[src/rtl/mem_port_arbiter_pkg.sv]
// Shared types for the data-RAM port arbiter:
// owner/state encodings, legal parameter ranges, helpers.
package mem_port_arbiter_pkg;

  localparam int RD_LAT_MIN    = 1;
  localparam int RD_LAT_MAX    = 4;
  localparam int BURST_MAX_MIN = 1;
  localparam int BURST_MAX_MAX = 15;

  typedef enum logic [1:0] {
    OWN_NONE = 2'd0,
    OWN_CORE = 2'd1,
    OWN_ACC  = 2'd2
  } owner_e;

  typedef enum logic [1:0] {
    ST_IDLE     = 2'd0,
    ST_CORE_OWN = 2'd1,
    ST_ACC_OWN  = 2'd2
  } state_e;

  typedef struct packed {
    logic valid;
    logic acc;
  } rd_tag_t;

  function automatic int clamp(int v, int lo, int hi);
    if (v < lo) return lo;
    if (v > hi) return hi;
    return v;
  endfunction

  function automatic state_e own2st(owner_e o);
    state_e s;
    s = ST_IDLE;
    unique case (o)
      OWN_CORE: s = ST_CORE_OWN;
      OWN_ACC:  s = ST_ACC_OWN;
      default:  s = ST_IDLE;
    endcase
    return s;
  endfunction

endpackage

[src/rtl/mem_port_arbiter_if.sv]
// Core, accelerator and RAM-side signals of the arbiter.
// slave = arbiter side, master = requesters plus RAM.
interface mem_port_arbiter_if #(
  parameter int AW = 10,
  parameter int DW = 64
) ();

  logic          core_req;
  logic          core_we;
  logic [AW-1:0] core_addr;
  logic [DW-1:0] core_wdata;
  logic          core_gnt;
  logic          core_stall;
  logic          core_rvalid;
  logic [DW-1:0] core_rdata;

  logic          acc_req;
  logic          acc_we;
  logic [AW-1:0] acc_addr;
  logic [DW-1:0] acc_wdata;
  logic          acc_gnt;
  logic          acc_rvalid;
  logic [DW-1:0] acc_rdata;

  logic          ram_en;
  logic          ram_we;
  logic [AW-1:0] ram_addr;
  logic [DW-1:0] ram_wdata;
  logic [DW-1:0] ram_rdata;

  modport slave (
    input  core_req, core_we,
    input  core_addr, core_wdata,
    output core_gnt, core_stall,
    output core_rvalid, core_rdata,
    input  acc_req, acc_we,
    input  acc_addr, acc_wdata,
    output acc_gnt,
    output acc_rvalid, acc_rdata,
    output ram_en, ram_we,
    output ram_addr, ram_wdata,
    input  ram_rdata
  );

  modport master (
    output core_req, core_we,
    output core_addr, core_wdata,
    input  core_gnt, core_stall,
    input  core_rvalid, core_rdata,
    output acc_req, acc_we,
    output acc_addr, acc_wdata,
    input  acc_gnt,
    input  acc_rvalid, acc_rdata,
    input  ram_en, ram_we,
    input  ram_addr, ram_wdata,
    output ram_rdata
  );

endinterface

[src/rtl/mem_port_arbiter_rd_return_pipe.sv]
// Read-return tag pipeline: {valid, owner} delayed by
// RD_LAT cycles to steer RAM read data to its requester.
module mem_port_arbiter_rd_return_pipe
  import mem_port_arbiter_pkg::*;
#(
  parameter int RD_LAT = 1
) (
  input  logic clk,
  input  logic reset,
  input  logic i_push,
  input  logic i_acc,
  output logic o_core_rvalid,
  output logic o_acc_rvalid
);

  rd_tag_t r_pipe [RD_LAT];
  rd_tag_t w_out;

  always_ff @(posedge clk) begin
    if (reset) begin
      for (int i = 0; i < RD_LAT; i++)
        r_pipe[i] <= '0;
    end else begin
      r_pipe[0] <= '{valid: i_push, acc: i_acc};
      for (int i = 1; i < RD_LAT; i++)
        r_pipe[i] <= r_pipe[i-1];
    end
  end

  assign w_out         = r_pipe[RD_LAT-1];
  assign o_core_rvalid = w_out.valid & ~w_out.acc;
  assign o_acc_rvalid  = w_out.valid & w_out.acc;

endmodule

[src/rtl/mem_port_arbiter.sv]
// Round-robin, burst-limited arbiter sharing one data RAM
// between the core memory port and the accelerator DMA.
module mem_port_arbiter
  import mem_port_arbiter_pkg::*;
#(
  parameter int AW        = 10,
  parameter int DW        = 64,
  parameter int RD_LAT    = 1,
  parameter int BURST_MAX = 4
) (
  input logic clk,
  input logic reset,
  mem_port_arbiter_if.slave bus
);

  localparam int LAT =
    clamp(RD_LAT, RD_LAT_MIN, RD_LAT_MAX);
  localparam int BMAX =
    clamp(BURST_MAX, BURST_MAX_MIN, BURST_MAX_MAX);
  localparam logic [3:0] BURST_LIM = 4'(BMAX - 1);

  state_e        r_state;
  state_e        w_state_nxt;
  owner_e        r_last;
  owner_e        w_owner;
  logic [3:0]    r_burst;
  logic [3:0]    w_burst_nxt;
  logic          w_both;
  logic          w_core_only;
  logic          w_acc_only;
  logic          w_keep;
  logic          w_core_gnt;
  logic          w_acc_gnt;
  logic          w_ram_we;
  logic [AW-1:0] w_ram_addr;
  logic [DW-1:0] w_ram_wdata;
  logic          w_core_rvalid;
  logic          w_acc_rvalid;
  logic [DW-1:0] r_core_rdata;
  logic [DW-1:0] r_acc_rdata;

  assign w_both      = bus.core_req & bus.acc_req;
  assign w_core_only = bus.core_req & ~bus.acc_req;
  assign w_acc_only  = bus.acc_req & ~bus.core_req;
  assign w_keep      = r_burst < BURST_LIM;

  always_ff @(posedge clk) begin
    if (reset) begin
      r_state <= ST_IDLE;
      r_last  <= OWN_ACC;
      r_burst <= '0;
    end else begin
      r_state <= w_state_nxt;
      r_burst <= w_burst_nxt;
      if (w_owner != OWN_NONE)
        r_last <= w_owner;
    end
  end

  // Grants are suppressed while reset is held.
  always_comb begin
    w_owner = OWN_NONE;
    if (!reset) begin
      unique case (1'b1)
        w_both: begin
          unique case (r_state)
            ST_CORE_OWN:
              w_owner = w_keep ? OWN_CORE : OWN_ACC;
            ST_ACC_OWN:
              w_owner = w_keep ? OWN_ACC : OWN_CORE;
            default:
              w_owner = (r_last == OWN_CORE) ?
                        OWN_ACC : OWN_CORE;
          endcase
        end
        w_core_only: w_owner = OWN_CORE;
        w_acc_only:  w_owner = OWN_ACC;
        default:     w_owner = OWN_NONE;
      endcase
    end
    w_state_nxt = own2st(w_owner);
    w_burst_nxt = '0;
    if (w_both && r_state != ST_IDLE &&
        w_state_nxt == r_state)
      w_burst_nxt = r_burst + 4'(r_burst != 4'hF);
  end

  always_comb begin
    w_core_gnt  = (w_owner == OWN_CORE);
    w_acc_gnt   = (w_owner == OWN_ACC);
    w_ram_we    = 1'b0;
    w_ram_addr  = '0;
    w_ram_wdata = '0;
    unique case (w_owner)
      OWN_CORE: begin
        w_ram_we    = bus.core_we;
        w_ram_addr  = bus.core_addr;
        w_ram_wdata = bus.core_wdata;
      end
      OWN_ACC: begin
        w_ram_we    = bus.acc_we;
        w_ram_addr  = bus.acc_addr;
        w_ram_wdata = bus.acc_wdata;
      end
      default: ;
    endcase
  end

  assign bus.core_gnt   = w_core_gnt;
  assign bus.acc_gnt    = w_acc_gnt;
  assign bus.core_stall = bus.core_req & ~w_core_gnt;
  assign bus.ram_en     = w_core_gnt | w_acc_gnt;
  assign bus.ram_we     = w_ram_we;
  assign bus.ram_addr   = w_ram_addr;
  assign bus.ram_wdata  = w_ram_wdata;

  mem_port_arbiter_rd_return_pipe #(
    .RD_LAT (LAT)
  ) u_rd_pipe (
    .clk           (clk),
    .reset         (reset),
    .i_push        (bus.ram_en & ~w_ram_we),
    .i_acc         (w_acc_gnt),
    .o_core_rvalid (w_core_rvalid),
    .o_acc_rvalid  (w_acc_rvalid)
  );

  // Each port keeps its last returned word between reads.
  always_ff @(posedge clk) begin
    if (reset) begin
      r_core_rdata <= '0;
      r_acc_rdata  <= '0;
    end else begin
      if (w_core_rvalid)
        r_core_rdata <= bus.ram_rdata;
      if (w_acc_rvalid)
        r_acc_rdata <= bus.ram_rdata;
    end
  end

  assign bus.core_rvalid = w_core_rvalid;
  assign bus.acc_rvalid  = w_acc_rvalid;
  assign bus.core_rdata  =
    w_core_rvalid ? bus.ram_rdata : r_core_rdata;
  assign bus.acc_rdata   =
    w_acc_rvalid ? bus.ram_rdata : r_acc_rdata;

endmodule

[src/flat_wrapper.sv]
// flat-port wrapper written by rule: the top's interface ports become plain ports
module mem_port_arbiter_flat import mem_port_arbiter_pkg::*;
#(
  parameter int AW        = 10,
  parameter int DW        = 64,
  parameter int RD_LAT    = 1,
  parameter int BURST_MAX = 4
)
  (clk, reset, bus_core_req, bus_core_we, bus_core_addr, bus_core_wdata, bus_core_gnt, bus_core_stall, bus_core_rvalid, bus_core_rdata, bus_acc_req, bus_acc_we, bus_acc_addr, bus_acc_wdata, bus_acc_gnt, bus_acc_rvalid, bus_acc_rdata, bus_ram_en, bus_ram_we, bus_ram_addr, bus_ram_wdata, bus_ram_rdata);
  mem_port_arbiter_if #(.AW(AW), .DW(DW)) bus_i ();
  input logic clk;
  input logic reset;
  input wire logic [$bits(bus_i.core_req)-1:0] bus_core_req;
  input wire logic [$bits(bus_i.core_we)-1:0] bus_core_we;
  input wire logic [$bits(bus_i.core_addr)-1:0] bus_core_addr;
  input wire logic [$bits(bus_i.core_wdata)-1:0] bus_core_wdata;
  output wire logic [$bits(bus_i.core_gnt)-1:0] bus_core_gnt;
  output wire logic [$bits(bus_i.core_stall)-1:0] bus_core_stall;
  output wire logic [$bits(bus_i.core_rvalid)-1:0] bus_core_rvalid;
  output wire logic [$bits(bus_i.core_rdata)-1:0] bus_core_rdata;
  input wire logic [$bits(bus_i.acc_req)-1:0] bus_acc_req;
  input wire logic [$bits(bus_i.acc_we)-1:0] bus_acc_we;
  input wire logic [$bits(bus_i.acc_addr)-1:0] bus_acc_addr;
  input wire logic [$bits(bus_i.acc_wdata)-1:0] bus_acc_wdata;
  output wire logic [$bits(bus_i.acc_gnt)-1:0] bus_acc_gnt;
  output wire logic [$bits(bus_i.acc_rvalid)-1:0] bus_acc_rvalid;
  output wire logic [$bits(bus_i.acc_rdata)-1:0] bus_acc_rdata;
  output wire logic [$bits(bus_i.ram_en)-1:0] bus_ram_en;
  output wire logic [$bits(bus_i.ram_we)-1:0] bus_ram_we;
  output wire logic [$bits(bus_i.ram_addr)-1:0] bus_ram_addr;
  output wire logic [$bits(bus_i.ram_wdata)-1:0] bus_ram_wdata;
  input wire logic [$bits(bus_i.ram_rdata)-1:0] bus_ram_rdata;
  assign bus_i.core_req = bus_core_req;
  assign bus_i.core_we = bus_core_we;
  assign bus_i.core_addr = bus_core_addr;
  assign bus_i.core_wdata = bus_core_wdata;
  assign bus_core_gnt = bus_i.core_gnt;
  assign bus_core_stall = bus_i.core_stall;
  assign bus_core_rvalid = bus_i.core_rvalid;
  assign bus_core_rdata = bus_i.core_rdata;
  assign bus_i.acc_req = bus_acc_req;
  assign bus_i.acc_we = bus_acc_we;
  assign bus_i.acc_addr = bus_acc_addr;
  assign bus_i.acc_wdata = bus_acc_wdata;
  assign bus_acc_gnt = bus_i.acc_gnt;
  assign bus_acc_rvalid = bus_i.acc_rvalid;
  assign bus_acc_rdata = bus_i.acc_rdata;
  assign bus_ram_en = bus_i.ram_en;
  assign bus_ram_we = bus_i.ram_we;
  assign bus_ram_addr = bus_i.ram_addr;
  assign bus_ram_wdata = bus_i.ram_wdata;
  assign bus_i.ram_rdata = bus_ram_rdata;
  mem_port_arbiter #(.AW(AW), .DW(DW), .RD_LAT(RD_LAT), .BURST_MAX(BURST_MAX)) u_core (.clk(clk), .reset(reset), .bus(bus_i));
endmodule
[config.mk]
export PLATFORM = asap7
export DESIGN_NAME = mem_port_arbiter_flat
export DESIGN_NICKNAME = d
export VERILOG_FILES = /design/src/rtl/mem_port_arbiter_pkg.sv /design/src/rtl/mem_port_arbiter_if.sv /design/src/rtl/mem_port_arbiter_rd_return_pipe.sv /design/src/rtl/mem_port_arbiter.sv /design/src/flat_wrapper.sv
export SDC_FILE = /design/constraint.sdc
export NUM_CORES = 1
export LEC_CHECK = 0
export ABC_AREA = 1
export BUFFER_PORTS_ARGS = -buffer_cell BUFx2_ASAP7_75t_R
export CAP_MARGIN = 20
export CORE_ASPECT_RATIO = 1.75
export CORE_MARGIN = 1.2
export CORE_UTILIZATION = 30
export CORNER = TC
export CTS_CLUSTER_DIAMETER = 30
export DETAILED_ROUTE_END_ITERATION = 8
export GPL_ROUTABILITY_DRIVEN = 1
export GPL_TIMING_DRIVEN = 0
export PLACE_DENSITY_LB_ADDON = 0.15
export SYNTH_ARGS = -nofsm -noshare
export SYNTH_HDL_FRONTEND = slang
export SYNTH_SLANG_ARGS = --single-unit
[constraint.sdc]
# times in ps, capacitances in fF
create_clock -name clk -period 590 [get_ports clk]
set_clock_uncertainty 15 [all_clocks]
set_input_delay 0 -clock clk [delete_from_list [all_inputs] [get_ports clk]]
set_output_delay 0 -clock clk [all_outputs]
set_load 3 [all_outputs]
=== Word-level counts from Yosys, hierarchy flattened ===
Memories as Yosys holds them, arrays and structs flattened.
Cells that the tools add are included.

* Magnitude comparators: 1
* Reduce and logical (&&, ||, !) cells: 6
* Equal/unequal tests: 7
* Add/sub/neg operators: 1
* Bitwise gates (word level): 14
* Mux-type cells: 17

{| class="wikitable"
|+ Operator list
! cell !! number
|-
| $mux 64 || 2
|-
| $pmux 64 s2 || 1
|-
| $pmux 10 s2 || 1
|-
| $mux 2 || 5
|-
| $pmux 2 s2 || 2
|-
| $and 1x1->1 || 7
|-
| $eq 2x1->1 const B || 3
|-
| $not 1->1 || 6
|-
| $pmux 2 s3 || 1
|-
| $add 4x1->4 || 1
|-
| $eq 2x2->1 const B || 2
|-
| $lt 4x2->1 const B || 1
|-
| $mux 1 || 4
|-
| $ne 4x4->1 const B || 1
|-
| $reduce_bool 2->1 || 2
|-
| $reduce_or 2->1 || 2
|-
| $eq 2x2->1 || 1
|-
| $logic_and 1x1->1 || 2
|-
| $pmux 1 s2 || 1
|-
| $or 1x1->1 || 1
|}

* Word-level logic and storage cells: 52
* Input port bits: 218
* Memories: 1
* Output and inout bits: 209
* Register bits after elaboration: 136
* RAM bits: 2

{| class="wikitable"
|+ Memory list
! memory !! words !! bits a word !! read ports !! clocked after Yosys merged registers in !! wr ports !! line !! source
|-
| u_core.u_rd_pipe.r_pipe || 1 || 2 || 1 || 0 || 1 || mem_port_arbiter_rd_return_pipe.sv:16 || <nowiki>rd_tag_t r_pipe [RD_LAT];</nowiki>
|}

=== Logic depth before layout (Yosys ltp) ===
Gate-level depths: netlist of the first run.

* Depth in word-level cells: 11
* Gate-level depth with buffers: 10
* Gate-level depth less buffers: 8

=== Modules after synthesis ===
From an unflattened synthesis of the first run, not the netlist that was laid out.

* Cell total of the unflattened synthesis: 794
* Area, all modules: 98.984 µm²

{| class="wikitable"
|+ Modules (own cells, without submodules)
! module !! instances !! area each (µm²) !! cells each !! seq. area each (µm²)
|-
| mem_port_arbiter || 1 || 97.701 || 785 || 39.658
|-
| mem_port_arbiter_rd_return_pipe || 1 || 1.283 || 9 || 0.583
|}

=== Worst setup path after synthesis of the first run ===
OpenSTA, ideal clock, no wires.

* Path kind: reg2reg
* Start: memory u_core.u_rd_pipe.r_pipe[0][0] (netlist name)
* End: register u_core.r_last[0]
* Arrival time: 256.9 ps
* Cell stages (with the launch flop): 9
* Setup time: 19.8 ps
* Slack: 298.3 ps
* Buffers on the path: 1
* Cells stage by stage: DFFHQNx1 > NOR2x1 > AOI21x1 > NOR2x2 > OAI21x1 > NAND2x2 > INVx4 > BUFx3 > AO21x1

{| class="wikitable"
|+ RTL lines
! item !! line !! source
|-
| start, declared || mem_port_arbiter_rd_return_pipe.sv:16 ||
|-
| end signal, assigned || mem_port_arbiter.sv:56 || <nowiki>r_last <= w_owner;</nowiki>
|-
| end, declared || mem_port_arbiter.sv:24 || <nowiki>owner_e r_last;</nowiki>
|}

==> results of run 1 <==
routing by layer:
metal  vias to the layer above  global-route usage [%]  part of all wire, %  wire [µm]
M7                           -                       0                    0          0
M6                           0                       0                    0          0
M5                           0                   4.759                  7.1        251
M4                         258                   6.339                   12        437
M3                         664                   18.67                   44       1578
M2                        5065                   18.95                   36       1288
M1                        4140                       -                    -          -
power groups by stage:
stage | logic [mW] | clock network, mW | registers, mW
after detailed placement | 0.231 | 0 | 0.314
after floorplan | 0.145 | 0 | 0.314
after global placement | 0.231 | 0 | 0.314
after CTS | 0.269 | 0.427 | 0.307
final | 0.278 | 0.422 | 0.307
after global routing | 0.290 | 0.437 | 0.307
cell usage in the layout (no fill, tap or decap), types with 3 or more instances in the layout:
master and n:
BUFx3 9, NOR2x1 138, AO21x1 155, BUFx24 4, BUFx2 831, NAND2x1 5
BUFx4f 3, DFFHQNx1 137, BUFx16f 16, INVx3 4, AND2x2 207, AOI21x1 6
AO21x2 48, OAI21x1 7, NAND2x2 3, NOR3x1 3, BUFx12f 6, INVx1 12
state kept, by name (all words and copies together) (netlist names):
| register | cells |
|---|---|
| u_core.r_last | 2 |
| u_core.r_burst | 4 |
| u_core.r_acc_rdata | 64 |
| u_core.r_core_rdata | 64 |
| u_core.u_rd_pipe.r_pipe | 2 |
| u_core.r_state | 1 |
what timing repair did:
| item | CTS | global route |
|---|---|---|
| hold buffers | 286 | 78 |
| hold endpoints to repair | 135 | 47 |
| setup buffers | 0 | 0 |
worst max path at each step:
stage / from / to / slack, ps / cells after the start
6_report: u_core.u_rd_pipe.r_pipe[0][0]$_SDFF_PP0_ / bus_ram_wdata[52] / 171 / 10
4_1_cts: u_core.u_rd_pipe.r_pipe[0][0]$_SDFF_PP0_ / bus_ram_wdata[52] / 166 / 10
3_3_place_gp: u_core.u_rd_pipe.r_pipe[0][0]$_SDFF_PP0_ / bus_ram_wdata[52] / 251 / 10
3_5_place_dp: u_core.u_rd_pipe.r_pipe[0][0]$_SDFF_PP0_ / bus_ram_wdata[52] / 249 / 10
5_1_grt: u_core.u_rd_pipe.r_pipe[0][0]$_SDFF_PP0_ / bus_ram_wdata[52] / 154 / 10
2_1_floorplan: u_core.u_rd_pipe.r_pipe[0][0]$_SDFF_PP0_ / u_core.r_last[0]$_SDFFE_PP0P_ / 298 / 8
area by class of cell:
class / count / share of cell area, %
buffer: 58 / 3.302
clock buffer: 25 / 4.528
clock inverter: 7 / 0.6346
inverter: 16 / 0.4889
multi-input combinational: 576 / 30.60
sequential: 137 / 23.50
tap: 176 / 3.019
tie: 2 / 0.05146
timing repair buffer: 790 / 33.88
worst min-delay path, cell delays in order:
cell and delay (ps):
BUFx2 15, BUFx2 17, BUFx2 17, BUFx2 19, AO21x1 24, AND2x2 21
logic make-up (layout without fill, tap and decap cells):
family,Yosys count,after routing,synth area share [%]
xor+xnor,1,1,0.1629
buf+inv,74,896,6.545
compound gates,217,217,20.41
flops,137,137,40.57
other cells,1,2,0.04442
simple gates,358,358,32.27
==> impl_metrics.env, run 1 <==
export IMPL_finalHoldViolations=0
export IMPL_p_comb_share_pct=27.6
export IMPL_multiInputGateArea_um2=52.02
export IMPL_dieWidth_um=16.09
export IMPL_wire_per_inst_um=1.990
export IMPL_critPathKind="flop to primary output"
export IMPL_drive_gt1_share_pct=71.07
export IMPL_syn_avg_cell_area_um2=0.1249
export IMPL_max_stage_delay_ps=80
export IMPL_arrival_ps=404
export IMPL_holdPathEnd="u_core.r_acc_rdata[60]$_SDFF_PP0_"
export IMPL_dieArea_um2=424.3
export IMPL_min_period_ps=419.0
export IMPL_crit_top_cell="NAND2x2"
export IMPL_seqPwrFrac_pct=30.5
export IMPL_worst_slack_ps=171.0
export IMPL_netlist_cell_type_count=24
export IMPL_wl_um=3556
export IMPL_clock_root_buffer="BUFx8"
export IMPL_yosys_area_top_type="DFFHQNx1"
export IMPL_n_fill_cell=1769
export IMPL_r2r_start="u_core.u_rd_pipe.r_pipe[0][0]$_SDFF_PP0_"
export IMPL_holdWs_ps=1.282
export IMPL_cp_max_fo=10
export IMPL_post_route_period_util_pct=71.02
export IMPL_syn_inst=788
export IMPL_required_ps=575
export IMPL_power_mw=1.006
export IMPL_worst_pin_slew_ps=72.18
export IMPL_p_leak_nw=180.1
export IMPL_pre_cts_ws_ps=249.3
export IMPL_cp_cell_sequence="INVx4 > NAND2x2 > OAI21x1 > NAND2x2 > AOI21x1 > BUFx6f > BUFx4f > AND2x2 > AO21x2 > BUFx2"
export IMPL_cts_tree="done"
export IMPL_htree_levels=4
export IMPL_area_delta_synth_final_pct=72.66
export IMPL_synth_yosys_seq_area_share_pct=40.57
export IMPL_seq_area_um2=39.95
export IMPL_netSwitchingFraction_pct=27.44
export IMPL_postPlaceCellArea_um2=134.7
export IMPL_synth_commonest_cells="AND2x2 (207), AO21x1 (155), NOR2x1 (138)"
export IMPL_clkLatencyLatePin_ps=76
export IMPL_dp_cells=1391
export IMPL_final_max_slew_viol_count=0
export IMPL_final_cell_area_um2=170.0
export IMPL_synth_ff_type="DFFHQNx1"
export IMPL_outcome="complete, no violations"
export IMPL_ir_worst_vdd_mv=2.599
export IMPL_switchingPower_mw=0.2762
export IMPL_max_slew_margin_rel_pct=77.45
export IMPL_clkTransAtPathRegs_ps=13
export IMPL_p_int_mw=0.7300
export IMPL_gp_congestion=0.5647
export IMPL_synth_seq_cells=137
export IMPL_critPathLaunchType="flop"
export IMPL_ys_warn_count=1
export IMPL_overflow=0
export IMPL_synth_top_area_share_pct=40.57
export IMPL_finalNonFillerCells=1787
export IMPL_detail_route_antenna_nets=0
export IMPL_antenna_cells=0
export IMPL_reg2regPathDepth=11
export IMPL_grt_max_degree=17
export IMPL_crit_family="buffers and inverters"
export IMPL_first_pass_iters=4
export IMPL_initial_core_util_pct=30.45
export IMPL_clock_sinks=137
export IMPL_grtUsageTotal_pct=9.867
export IMPL_path_buf_inv=4
export IMPL_crit_slowest_cell="DFFHQNx1"
export IMPL_hold_depth=6
export IMPL_post_cts_resized=0
export IMPL_drt_iter0_markers=110
export IMPL_hpwlAfterDp_um=2724
export IMPL_max_freq_mhz=2387
export IMPL_grt_pass1_vias=9876
export IMPL_setup_tns_ps=0
export IMPL_clkPwrFrac_pct=41.9
export IMPL_fin_util_pct=52.58
export IMPL_drcViolationCount=0
export IMPL_port_buffers=426
export IMPL_end_kind="primary output"
export IMPL_nNetsFinal=1816
export IMPL_power_density_nw_per_um2=5920
export IMPL_num_rows=88
export IMPL_yosysMostFrequentCell="AND2x2"
export IMPL_grt_pass1_wl_um=5246
export IMPL_vias=10130
export IMPL_rr_endpoint="u_core.r_last[1]$_SDFFE_PP1P_"
export IMPL_ios=427
export IMPL_cap_violations=0
export IMPL_clockBufferDepth=2
export IMPL_viasPerCell=5.667
export IMPL_hp_class="input pin to flop"
export IMPL_cts_inserted_buffers=17
export IMPL_reg2reg_setup_slack_ps=253
export IMPL_dieHeight_um=26.37
export IMPL_async_flop_share_pct=0
export IMPL_finalSetupViolations=0
export IMPL_synth_area_um2=98.46
export IMPL_rsz0062_at_grt="no"
export IMPL_hold_start="bus_ram_rdata[60]"
export IMPL_coreArea_um2=323.3
export IMPL_ys_top_cells_by_area="DFFHQNx1 (41%), AND2x2 (18%), AO21x1 (14%)"
No activity file was read; power rests on OpenSTA's default activity.
==> inputs of run 2 (changes only) <==
==> constraint.sdc (replaced) <==
# times in ps, capacitances in fF
create_clock -name clk -period 380 [get_ports clk]
set_clock_uncertainty 15 [all_clocks]
set_input_delay 0 -clock clk [delete_from_list [all_inputs] [get_ports clk]]
set_output_delay 0 -clock clk [all_outputs]
set_load 3 [all_outputs]
==> impl_metrics.env, run 2 (synthesis results as in run 1) <==
export IMPL_wire_per_inst_um=2.032
export IMPL_hp_class="input pin to flop"
export IMPL_critPathKind="flop to primary output"
export IMPL_max_freq_mhz=2653
export IMPL_r2r_start="u_core.r_burst[2]$_SDFF_PP0_"
export IMPL_crit_path_start="u_core.r_state[0]$_SDFF_PP0_"
export IMPL_outcome="complete, no violations"
export IMPL_drt_iter0_markers=102
export IMPL_htree_levels=4
export IMPL_ios=427
export IMPL_cts_tree="done"
export IMPL_first_pass_iters=4
export IMPL_cts_inserted_buffers=17
export IMPL_crit_family="buffers and inverters"
export IMPL_finalSetupViolations=0
export IMPL_grt_pass1_vias=10030
export IMPL_grt_max_degree=17
export IMPL_worst_pin_slew_ps=69.21
export IMPL_pre_cts_ws_ps=39.26
export IMPL_vias=10340
export IMPL_post_route_period_util_pct=99.19
export IMPL_wl_um=3697
export IMPL_coreArea_um2=323.3
export IMPL_rr_endpoint="u_core.r_last[1]$_SDFFE_PP1P_"
export IMPL_dr_max_layer_used="M5"
export IMPL_final_cell_mix="BUFx2 (745), AND2x2 (181), AO21x1 (155)"
export IMPL_drcViolationCount=0
export IMPL_clock_root_buffer="BUFx8"
export IMPL_clockBufferDepth=2
export IMPL_clkLatencyLatePin_ps=76
export IMPL_crit_top_cell="BUFx6f"
export IMPL_final_max_slew_viol_count=0
export IMPL_hold_start="bus_core_req"
export IMPL_holdWs_ps=1.167
export IMPL_detail_route_antenna_nets=0
export IMPL_final_cell_area_um2=180.2
export IMPL_drive_gt1_share_pct=71.88
export IMPL_max_slew_margin_rel_pct=78.37
export IMPL_viasPerCell=5.683
export IMPL_clock_sinks=137
export IMPL_hold_depth=7
export IMPL_m3_length_um=1682
export IMPL_initial_core_util_pct=30.45
export IMPL_reg2reg_setup_slack_ps=38
export IMPL_p_leak_nw=202.6
export IMPL_dr_wl_m4_um=432
export IMPL_required_ps=365
export IMPL_reg2regPathDepth=13
export IMPL_gp_congestion=0.5647
export IMPL_drt_m2_wl_um=1327
export IMPL_port_buffers=426
export IMPL_worst_slack_ps=3.077
export IMPL_cp_cell_sequence="BUFx3 > NOR2x1 > OAI21x1 > NAND2x2 > AOI21x1 > BUFx6f > BUFx12f > AND2x2 > AO21x2 > BUFx6f"
export IMPL_ir_worst_vdd_mv=4.038
export IMPL_power_density_nw_per_um2=8951
export IMPL_dieHeight_um=26.37
export IMPL_max_stage_delay_ps=71
export IMPL_num_rows=88
export IMPL_overflow=0
export IMPL_area_delta_synth_final_pct=83.04
export IMPL_end_kind="primary output"
export IMPL_clkTransAtPathRegs_ps=13
export IMPL_postPlaceCellArea_um2=134.7
export IMPL_path_buf_inv=4
export IMPL_grt_pass1_wl_um=5343
export IMPL_antenna_cells=0
export IMPL_min_period_ps=376.9
export IMPL_grtUsageTotal_pct=10.06
export IMPL_critPathLaunchType="flop"
export IMPL_layout_commonest_cell="BUFx2"
export IMPL_top_regs="u_core.r_acc_rdata x64, u_core.r_core_rdata x64, u_core.r_burst x4"
export IMPL_finalHoldViolations=0
export IMPL_nNetsFinal=1848
export IMPL_dieArea_um2=424.3
export IMPL_crit_slowest_cell="DFFHQNx2"
export IMPL_hpwlAfterDp_um=2724
export IMPL_arrival_ps=362
export IMPL_cp_max_fo=5
export IMPL_cap_violations=0
export IMPL_rsz0062_at_grt="yes"
export IMPL_dieWidth_um=16.09
export IMPL_holdPathEnd="u_core.u_rd_pipe.r_pipe[0][0]$_SDFF_PP0_"
run 2: cell types whose count changed in the layout (fill, tap and decap cells not counted), moves of 2 or more:
cell,delta
AND2x2,-26
AND2x4,+26
DFFHQNx1,-2
DFFHQNx2,+2
BUFx12f,+6
BUFx3,+52
BUFx6f,+59
BUFx2,-86
run 2: power by group:
part | switching [mW] | internal (mW) | total (mW) | leakage (nW)
Sequential | 0.0108 | 0.465 | 0.476 | 30.5
Combinational | 0.218 | 0.264 | 0.481 | 159
Clock | 0.212 | 0.443 | 0.656 | 13.0
Total | 0.441 | 1.17 | 1.61 | 203
run 2: worst max path at each step:
stage | cells after the start | to | slack (ps)
finish | 10 | bus_ram_wdata[27] | 3
CTS | 11 | bus_ram_wdata[4] | 0.8
floorplan | 8 | u_core.r_last[0]$_SDFFE_PP0P_ | 88
detailed placement | 10 | bus_ram_wdata[52] | 39
global placement | 10 | bus_ram_wdata[52] | 41
global route | 10 | bus_ram_wdata[52] | -10
run 2: worst register-to-register path, delay by kind of cell (launching register included):
family	cells	stage delay, ps
buffers and inverters	7	145
DFF	1	59
AOI/OAI and AO/OA	3	58
and+or+nand+nor	3	51
run 2: stage by stage:
step / total power, mW / cells / TNS, ps / utilization (%)
final: 1.613 / 1819 / 0 / 55.74
after global routing: 1.656 / 1819 / -467.9 / 55.74
after CTS: 1.578 / 1738 / 0 / 52.27
after detailed placement: 0.8473 / 1391 / 0 / 41.66
after global placement: 0.8472 / 1391 / 0 / 41.66
after floorplan: 0.7130 / 789 / 0 / -
run 2: area by class of cell:
class                   instances  area [µm²]
inverters                      16      0.8311
well taps                     176       5.132
multi-input cells             576       53.65
clock buffers                  25       7.698
plain buffers                  57       6.444
flip-flops and latches        137       39.98
tie cells                       2     0.08748
clock inverters                 7       1.079
fillers                      1745       143.1
repair buffers                823       65.32
run 2: per-layer routing:
layer | GRT usage, % | vias up
M3 | 19.14 | 638
M6 | 0 | 0
M2 | 19.50 | 5234
M5 | 4.862 | 0
M4 | 6.119 | 262
M7 | 0 | -
M1 | - | 4204
run 2: what timing repair did:
item                                   4_1_cts  5_1_grt
gates cloned                                 3        4
pin swaps                                    9        7
hold buffers                               290       74
resized for setup                           68      137
setup endpoints to repair                   79      147
endpoints found under the hold margin      135       44
setup buffers                               23        3
==> inputs of run 3 (changes only) <==
--- a/config.mk
+++ b/config.mk
@@ -5,7 +5,6 @@
 export SDC_FILE = /design/constraint.sdc
 export NUM_CORES = 1
 export LEC_CHECK = 0
-export ABC_AREA = 1
 export BUFFER_PORTS_ARGS = -buffer_cell BUFx2_ASAP7_75t_R
 export CAP_MARGIN = 20
 export CORE_ASPECT_RATIO = 1.75
==> impl_metrics.env, run 3 <==
export IMPL_outcome="finished with violations"
export IMPL_violations="setup timing"
export IMPL_wire_per_inst_um=2.297
export IMPL_drive_gt1_share_pct=67.82
export IMPL_r2r_start="u_core.r_burst[2]$_SDFF_PP0_"
export IMPL_synth_ff_type="DFFHQNx1"
export IMPL_drcViolationCount=0
export IMPL_netlist_cell_type_count=31
export IMPL_synth_area_um2=92.80
export IMPL_grt_pass1_vias=9878
export IMPL_p_leak_nw=171.6
export IMPL_ys_top_cells_by_area="DFFHQNx1 (43%), AND2x2 (12%), NOR2x1 (12%)"
export IMPL_worst_slack_ps=-1.356
export IMPL_top_regs="u_core.r_acc_rdata x64, u_core.r_core_rdata x64, u_core.r_burst x4"
export IMPL_cap_violations=0
export IMPL_min_period_ps=381.4
export IMPL_dieWidth_um=15.70
export IMPL_grt_pass1_wl_um=5577
export IMPL_use_m3_pct=24.58
export IMPL_port_buffers=426
export IMPL_m4_usage_pct=6.242
export IMPL_holdWs_ps=2.094
export IMPL_grtUsageTotal_pct=11.36
export IMPL_clock_sinks=137
export IMPL_power_mw=1.479
export IMPL_worst_pin_slew_ps=62.20
export IMPL_num_rows=85
export IMPL_htree_levels=4
export IMPL_synth_top_area_share_pct=43.05
export IMPL_final_cell_mix="BUFx2 (806), DFFHQNx1 (136), AND2x2 (132), NOR2x1 (132), AO21x1 (130)"
export IMPL_clockBufferDepth=2
export IMPL_cts_inserted_buffers=17
export IMPL_rr_endpoint="u_core.u_rd_pipe.r_pipe[0][1]$_SDFF_PP0_"
export IMPL_syn_inst=711
export IMPL_gp_congestion=0.6970
export IMPL_nNetsFinal=1743
export IMPL_ir_worst_vdd_mv=3.341
export IMPL_clock_root_buffer="BUFx8"
export IMPL_hp_class="input pin to flop"
export IMPL_post_route_period_util_pct=100.4
export IMPL_async_flop_share_pct=0
export IMPL_m3_length_um=2007
export IMPL_detail_route_antenna_nets=0
export IMPL_synth_yosys_seq_area_share_pct=43.05
export IMPL_dieArea_um2=402.8
export IMPL_grt_max_degree=17
export IMPL_pre_cts_ws_ps=56.16
export IMPL_max_slew_margin_rel_pct=80.56
export IMPL_ys_warn_count=1
export IMPL_area_delta_synth_final_pct=78.55
export IMPL_arrival_ps=366
export IMPL_drt_iter0_markers=167
export IMPL_end_kind="primary output"
export IMPL_finalSetupViolations=3
export IMPL_overflow=0
export IMPL_ios=427
export IMPL_vias=10280
export IMPL_wl_um=3924
export IMPL_initial_core_util_pct=30.56
export IMPL_fin_util_pct=54.57
export IMPL_layout_commonest_cell="BUFx2"
export IMPL_finalHoldViolations=0
export IMPL_yosys_area_top_type="DFFHQNx1"
export IMPL_drt_m2_wl_um=1229
export IMPL_hold_start="bus_ram_rdata[9]"
export IMPL_reg2reg_setup_slack_ps=42
export IMPL_setup_tns_ps=-2.742
export IMPL_n_fill_cell=1600
export IMPL_critPathLaunchType="flop"
export IMPL_clkLatencyLatePin_ps=79
export IMPL_synth_seq_cells=137
export IMPL_viasPerCell=6.016
export IMPL_final_max_slew_viol_count=0
export IMPL_dieHeight_um=25.67
export IMPL_use_m2_pct=19.35
export IMPL_coreArea_um2=303.6
export IMPL_rsz0062_at_grt="yes"
export IMPL_antenna_cells=0
export IMPL_synth_commonest_cells="DFFHQNx1 (137), AND2x2 (132), NOR2x1 (132)"
export IMPL_syn_avg_cell_area_um2=0.1305
export IMPL_required_ps=365
export IMPL_critPathKind="flop to primary output"
export IMPL_busiest_layer="M3"
export IMPL_hpwlAfterDp_um=3029
export IMPL_dr_wl_m4_um=456
export IMPL_yosysMostFrequentCell="DFFHQNx1"
export IMPL_clkTransAtPathRegs_ps=14
export IMPL_first_pass_iters=4
export IMPL_power_density_nw_per_um2=8928
export IMPL_reg2regPathDepth=9
export IMPL_holdPathEnd="u_core.r_core_rdata[9]$_SDFF_PP0_"
export IMPL_hold_depth=6
export IMPL_cp_max_fo=10
export IMPL_max_freq_mhz=2622
export IMPL_cts_tree="done"
==> run 3: changes by cell type after synthesis, moves of 4 or more <==
| cell | previous run | this run |
|---|---|---|
| AND2x2 | 207 | 132 |
| AO21x1 | 155 | 130 |
| AO21x2 | 48 | 1 |
| AO32x1 | 0 | 74 |
| AOI21x1 | 6 | 1 |
| BUFx12f | 6 | 1 |
| BUFx2 | 41 | 53 |
| INVx1 | 12 | 8 |
| NOR2x1 | 138 | 132 |
| OAI21x1 | 7 | 1 |
==> run 3: critical path, stage by stage (launching register included) <==
cell,delay [ps]
DFFHQNx2,75
XOR2x2,41
OR4x1,15
AND4x2,48
BUFx3,31
AO32x1,41
BUFx2,32
==> run 3: layout make-up <==
class                   instances  area [µm²]  share of cell area [%]
well taps                     170       4.957                   2.992
clock inverters                10       1.706                   1.029
clock buffers                  22       7.028                   4.241
tie cells                       2     0.08748                 0.05279
inverters                       9      0.4374                  0.2640
multi-input cells             496       46.82                   28.25
plain buffers                  67       6.022                   3.634
flip-flops and latches        137       39.96                   24.12
repair buffers                795       58.68                   35.42
==> run 3: worst max-delay path by stage <==
stage                                                        start                                  endpoint  depth (start not counted)
after global routing                  u_core.r_burst[2]$_SDFF_PP0_                         bus_ram_wdata[41]                          7
after floorplan           u_core.u_rd_pipe.r_pipe[0][0]$_SDFF_PP0_  u_core.u_rd_pipe.r_pipe[0][1]$_SDFF_PP0_                          6
after CTS                 u_core.u_rd_pipe.r_pipe[0][0]$_SDFF_PP0_                         bus_ram_wdata[62]                          7
after detailed placement              u_core.r_burst[1]$_SDFF_PP0_                         bus_ram_wdata[62]                          8
final                     u_core.u_rd_pipe.r_pipe[0][0]$_SDFF_PP0_                         bus_ram_wdata[26]                          6
after global placement    u_core.u_rd_pipe.r_pipe[0][0]$_SDFF_PP0_                         bus_ram_wdata[62]                          7
==> run 3: cells by family (layout without fill, tap and decap cells) <==
group           after synthesis  count (layout)  share of synthesized area (%)
compound gates              214             214                          23.14
xor+xnor                      2               2                         0.3456
flops                       137             137                          43.05
buf+inv                      77             903                          6.520
simple gates                280             280                          26.90
other cells                   1               2                        0.04713
==> run 3: where the power goes <==
part | switching [mW] | internal [mW] | leakage (nW)
clock | 0.222 | 0.414 | 12.5
sequential | 0.00890 | 0.459 | 30.4
combinational | 0.181 | 0.194 | 129
==> run 3: through the flow <==
stage / instances / cell area, µm²
floorplan: 712 / 92.85
global placement: 1308 / 128.9
detailed placement: 1308 / 128.9
CTS: 1621 / 159.0
global route: 1708 / 165.7
finish: 1708 / 165.7
==> run 3: per-layer routing <==
| metal | up-vias | share of wire (%) |
|---|---|---|
| M6 | 2 | 0 |
| M7 | - | 0.13 |
| M4 | 187 | 12 |
| M1 | 4077 | - |
| M3 | 777 | 51 |
| M2 | 5228 | 31 |
| M5 | 4 | 5.7 |
==> run 3: what timing repair did <==
action / 4_1_cts / 5_1_grt
setup endpoints to repair: 109 / 91
hold buffers: 273 / 85
setup buffers: 9 / 1
gates cloned: 0 / 1
pin swaps: 9 / 14
hold endpoints to repair: 135 / 49
gates resized for setup: 30 / 17
